`config.mk`:
```
export PLATFORM = asap7
export DESIGN_NAME = piso_serializer
export DESIGN_NICKNAME = d
export VERILOG_FILES = /design/src/rtl/piso_serializer.sv
export SDC_FILE = /design/constraint.sdc
export NUM_CORES = 1
export LEC_CHECK = 0
export BUFFER_PORTS_ARGS = -buffer_cell BUFx2_ASAP7_75t_R
export CORE_MARGIN = 1.2
export CORE_UTILIZATION = 47
export CORNER = TC
export DETAILED_ROUTE_END_ITERATION = 6
export PLACE_DENSITY = 0.77
export SLEW_MARGIN = 10
export SYNTH_ARGS = -nofsm -noshare
export SYNTH_HDL_FRONTEND = slang
export SYNTH_SLANG_ARGS = --single-unit
```
`constraint.sdc`:
```
# times in ps, capacitances in fF
create_clock -name clk -period 245 [get_ports clk]
set_input_delay 36.75 -clock clk [delete_from_list [all_inputs] [get_ports clk]]
set_output_delay 36.75 -clock clk [all_outputs]
set_load 5 [all_outputs]
```
`src/rtl/piso_serializer.sv`:
```
// piso_serializer
//   Parallel-in / serial-out front end. Accepts WIDTH-bit words over a
//   valid/ready handshake and shifts them out one bit per clock on dout,
//   with no idle bubble between back-to-back words.
//
// Parameters
//   WIDTH     word width in bits (>= 2)
//   MSB_FIRST 1: bit WIDTH-1 leaves first, 0: bit 0 leaves first
//   IDLE_BIT  level driven on dout while no word is being shifted
//
// Ports
//   clk          rising-edge clock
//   rst          asynchronous, active-low reset
//   in_data      parallel word to serialize
//   in_valid     in_data holds a valid word
//   in_ready     word accepted this cycle (combinational from state/counter)
//   dout         serial bit stream
//   dout_valid   dout carries a data bit
//   frame_start  dout is the first bit of a word
//   frame_end    dout is the last bit of a word
//   busy         a word is being shifted (same as dout_valid)
module piso_serializer #(
   parameter int WIDTH     = 8,
   parameter bit MSB_FIRST = 1'b1,
   parameter bit IDLE_BIT  = 1'b0
) (
   input  logic             clk,
   input  logic             rst,
   input  logic [WIDTH-1:0] in_data,
   input  logic             in_valid,
   output logic             in_ready,
   output logic             dout,
   output logic             dout_valid,
   output logic             frame_start,
   output logic             frame_end,
   output logic             busy
);

   localparam int CW = (WIDTH > 1) ? $clog2(WIDTH) : 1;
   localparam logic [CW-1:0] LAST = CW'(WIDTH - 1);

   typedef enum logic {S_IDLE, S_SHIFT} state_t;

   state_t           state_q, state_d;
   logic [CW-1:0]    cnt_q, cnt_d;
   logic [WIDTH-1:0] shreg_q, shreg_d;
   logic             dout_q, dout_d;
   logic             vld_q, vld_d;
   logic             fs_q, fs_d;
   logic             fe_q, fe_d;
   logic             take;

   // Bit that leaves first from a word held in the shift register.
   function automatic logic head_bit(input logic [WIDTH-1:0] w);
      return MSB_FIRST ? w[WIDTH-1] : w[0];
   endfunction

   // Drop the bit just placed on dout so the next one sits at the head.
   function automatic logic [WIDTH-1:0] advance(input logic [WIDTH-1:0] w);
      return MSB_FIRST ? (w << 1) : (w >> 1);
   endfunction

   // Ready while idle, and on the last bit of a frame so the next word
   // follows with no gap. Forced low while reset is held.
   assign in_ready = rst & ((state_q == S_IDLE) | (cnt_q == LAST));
   assign take     = in_valid & in_ready;

   always_comb begin
      state_d = state_q;
      cnt_d   = cnt_q;
      shreg_d = shreg_q;
      dout_d  = IDLE_BIT;
      vld_d   = 1'b0;
      fs_d    = 1'b0;
      fe_d    = 1'b0;

      if (state_q == S_SHIFT && cnt_q != LAST) begin
         state_d = S_SHIFT;
         cnt_d   = cnt_q + CW'(1);
         dout_d  = head_bit(shreg_q);
         shreg_d = advance(shreg_q);
         vld_d   = 1'b1;
         fe_d    = (cnt_q + CW'(1)) == LAST;
      end else if (take) begin
         // Load from IDLE or directly after the last bit of a frame:
         // first bit goes straight to dout, the rest waits in shreg.
         state_d = S_SHIFT;
         cnt_d   = '0;
         dout_d  = head_bit(in_data);
         shreg_d = advance(in_data);
         vld_d   = 1'b1;
         fs_d    = 1'b1;
      end else begin
         state_d = S_IDLE;
         cnt_d   = '0;
      end
   end

   always_ff @(posedge clk or negedge rst) begin
      if (!rst) begin
         state_q <= S_IDLE;
         cnt_q   <= '0;
         shreg_q <= '0;
         dout_q  <= IDLE_BIT;
         vld_q   <= 1'b0;
         fs_q    <= 1'b0;
         fe_q    <= 1'b0;
      end else begin
         state_q <= state_d;
         cnt_q   <= cnt_d;
         shreg_q <= shreg_d;
         dout_q  <= dout_d;
         vld_q   <= vld_d;
         fs_q    <= fs_d;
         fe_q    <= fe_d;
      end
   end

   assign dout        = dout_q;
   assign dout_valid  = vld_q;
   assign frame_start = fs_q;
   assign frame_end   = fe_q;
   assign busy        = vld_q;

endmodule

```
==> impl_metrics.yaml <==
run_status:
  outcome: "completed"
placement:
  pre_cts_ws_ps: 34.1
  gp_congestion: 0.460
  portBuffers: 16
  hpwl_microns: 131
layout:
  most-common-layout-cells: "18 x BUFx2, 14 x DFFASRHQNx1, 14 x TIEHIx1"
  areaGrowthSynthToFinish_pct: 28.5
  antenna_cells: 0
  fill_cells: 125
  layout_commonest_cell: "BUFx2"
  utilization: 0.668
  finalNetCount: 114
  drive_gt1_frac: 0.412
drt:
  via_count: 747
  drc: 0
  post_drt_wl_per_cell_microns: 1.31
  dr.pass1.iters: 4
  ant_nets: 0
  drt_wl_total_microns: 176
  vias_per_cell: 5.57
  drtIter0Drc: 17
sta:
  finalClockSkew_ps: 3.13
  worstMarginPinSlew_ps: 93.6
  layout_min_cycle_time_ps: 236
  fmax_mhz: 4230
  setup_tns_ps: 0
  rsz0062_at_grt: "false"
  finalMaxSlewViolations: 0
  setup_viol_count_final: 0
  hold_viol: 0
  maxSlewHeadroom: 0.708
  fin_crit_sh: 0.964
  worst_slack_ps: 8.74
  whs_ps: 1.23
critical_path:
  crit_arrival_ps: 200
  crit_path_max_incr_delay_ps: 72
  start_kind: "register"
  cp-startpoint: "cnt_q[1]$_DFF_PN0_"
  worstPathCellList: "NOR3x1, OA21x2, BUFx3"
  r2r-start: "cnt_q[1]$_DFF_PN0_"
  crit_required_ps: 208
  crit_type: "reg -> out"
  cp_max_fo: 3
  endpoint_kind: "primary output"
  worst_path_max_delay_cell: "DFFASRHQNx1"
hold_path:
  hold_path.class: "in -> async"
die:
  die_h_microns: 7.11
  die_area_sq_um: 50.5
  start_util: 0.520
  die_w_microns: 7.11
  io_pins: 17
  core-area_sq_um: 20.1
  rows: 16
synthesis:
  syn_inst: 70
  synth_fa_ha_area_frac: 0
  avgSynthCellArea_sq_um: 0.149
  ys_types: 21
  synth_warnings: 1
  netlist.area_leader.share: 0.509
  ys_seq_area_frac: 0.509
  synth_comb_area_leader: "simple AND/OR/NAND/NOR gates"
  synth_compound_area_frac: 0.183
  synthSimpleGateAreaFrac: 0.189
  netlist_area_sq_um: 10.4
  synthTopCellsByArea: "DFFASRHQNx1 51%, AND3x1 7.6%, AO221x1 7.0%, OA21x2 6.9%, INVx1 5.5%"
  synth_seq_cells: 14
  synth_top_area_cell: "DFFASRHQNx1"
  synth_xor_area_frac: 0.0154
clocking:
  cts_tree: "done"
  numClockSinks: 14
  cts_hold_buffers: 0
  clk_pin_slew_ps: 26
  htree_levels: 1
  insertion_delay_ps: 43
  root_buffer: "BUFx2"
  numCtsBuffers: 3
  clock_path_buffers: 2
pwr:
  power_density_nw_per_um2: 26700
  p_leak_nw: 8.51
  irDropWorstVdd_v: 0.00747
global_route:
  grtUsagem4: 0.0183
  grt_pass1_vias: 699
  busiest_layer: "M2"
  grt_usage: 0.0454
  overflow: 0
  grt_pass1_wl_microns: 285
  m2_usage: 0.0923
  use_m3: 0.0812
  grt_max_degree: 24
flow_run:
  max-cap-violations: 0
-- path summary, 6_finish.rpt --
| kind | slack [ps] | to | cells past startpoint |
|---|---|---|---|
| setup / recovery | 9 | in_ready | 3 |
| max in group asynchronous | 219 | shreg_q[3]$_DFFE_PN0P_ | 1 |
| hold / removal | 1 | cnt_q[0]$_DFF_PN0_ | 1 |
| min in group clk | 18 | dout$_DFF_PN0_ | 2 |
| hold reg to reg | 70 | shreg_q[6]$_DFFE_PN0P_ | 2 |
| setup reg to reg | 26 | shreg_q[4]$_DFFE_PN0P_ | 4 |
-- kinds of logic (layout without fill, tap and decap cells) --
group                  count (synthesis)  in the layout
flip-flops                            14             14
buffers and inverters                 18             37
XOR/XNOR                               1              1
other                                  1             14
AO/OA/AOI/OAI                         16             16
AND/OR/NAND/NOR                       20             20
-- critical path, delay by kind of cell (launching register included) --
family,cells,cell delay [ps]
DFF,1,72
and+or+nand+nor,1,28
AOI/OAI and AO/OA,1,32
buffers and inverters,1,25
-- power breakdown --
group / switching (mW) / internal [mW]
Sequential: 0.0177 / 0.108
Clock: 0.0223 / 0.0262
Combinational: 0.0888 / 0.0942
Total: 0.129 / 0.229
-- area by class of cell --
class                   instances  area [sq um]  area share
tie cells                      14         0.612      0.0457
inverters                      13         0.583      0.0435
multi-input cells              37          4.04       0.301
clock buffers                   4         0.394      0.0294
well taps                      32         0.933      0.0696
flip-flops and latches         14          5.31       0.396
repair buffers                 20          1.53       0.114
-- cell usage after synthesis --
| library cell | number |
|---|---|
| DFFASRHQNx1 | 14 |
| INVx1 | 13 |
| AND3x1 | 9 |
| OA21x2 | 7 |
| AO221x1 | 5 |
| AND2x2 | 4 |
| BUFx2 | 2 |
| BUFx3 | 2 |
| NAND2x2 | 2 |
| AO21x1 | 1 |
| AO33x2 | 1 |
| BUFx6f | 1 |
| NAND2x1 | 1 |
| NOR3x1 | 1 |
| OA211x2 | 1 |
| OAI21x1 | 1 |
| OR3x1 | 1 |
| OR3x2 | 1 |
| OR4x1 | 1 |
| TIEHIx1 | 1 |
| XOR2x2 | 1 |
-- metal layers --
metal / part of all wire / vias to the layer above / wire length (microns)
M6: 0 / 0 / 0
M2: 0.32 / 402 / 56
M7: 0 / - / 0
M4: 0.097 / 16 / 17
M5: 0.085 / 0 / 15
M3: 0.49 / 45 / 86
M1: - / 284 / -
-- registers in the layout, summed over array words and instances, names as in the netlist --
signal,cells
frame_start,1
shreg_q,7
cnt_q,3
dout,1
frame_end,1
busy,1
-- what timing repair did --
item | CTS | global route
endpoints found under the setup margin | 3 | 1
gates resized for setup | 1 | 1
setup buffers | 1 | 3
pin swaps | 0 | 1
-- stage by stage --
| step | cell area (sq um) | cells | power, mW |
|---|---|---|---|
| after floorplan | 11.0 | 83 | 0.279 |
| after global placement | 12.6 | 126 | 0.294 |
| after detailed placement | 12.6 | 126 | 0.295 |
| after CTS | 13.1 | 131 | 0.347 |
| after global routing | 13.4 | 134 | 0.372 |
| final | 13.4 | 134 | 0.357 |
No activity file was read; power rests on OpenSTA's default activity.
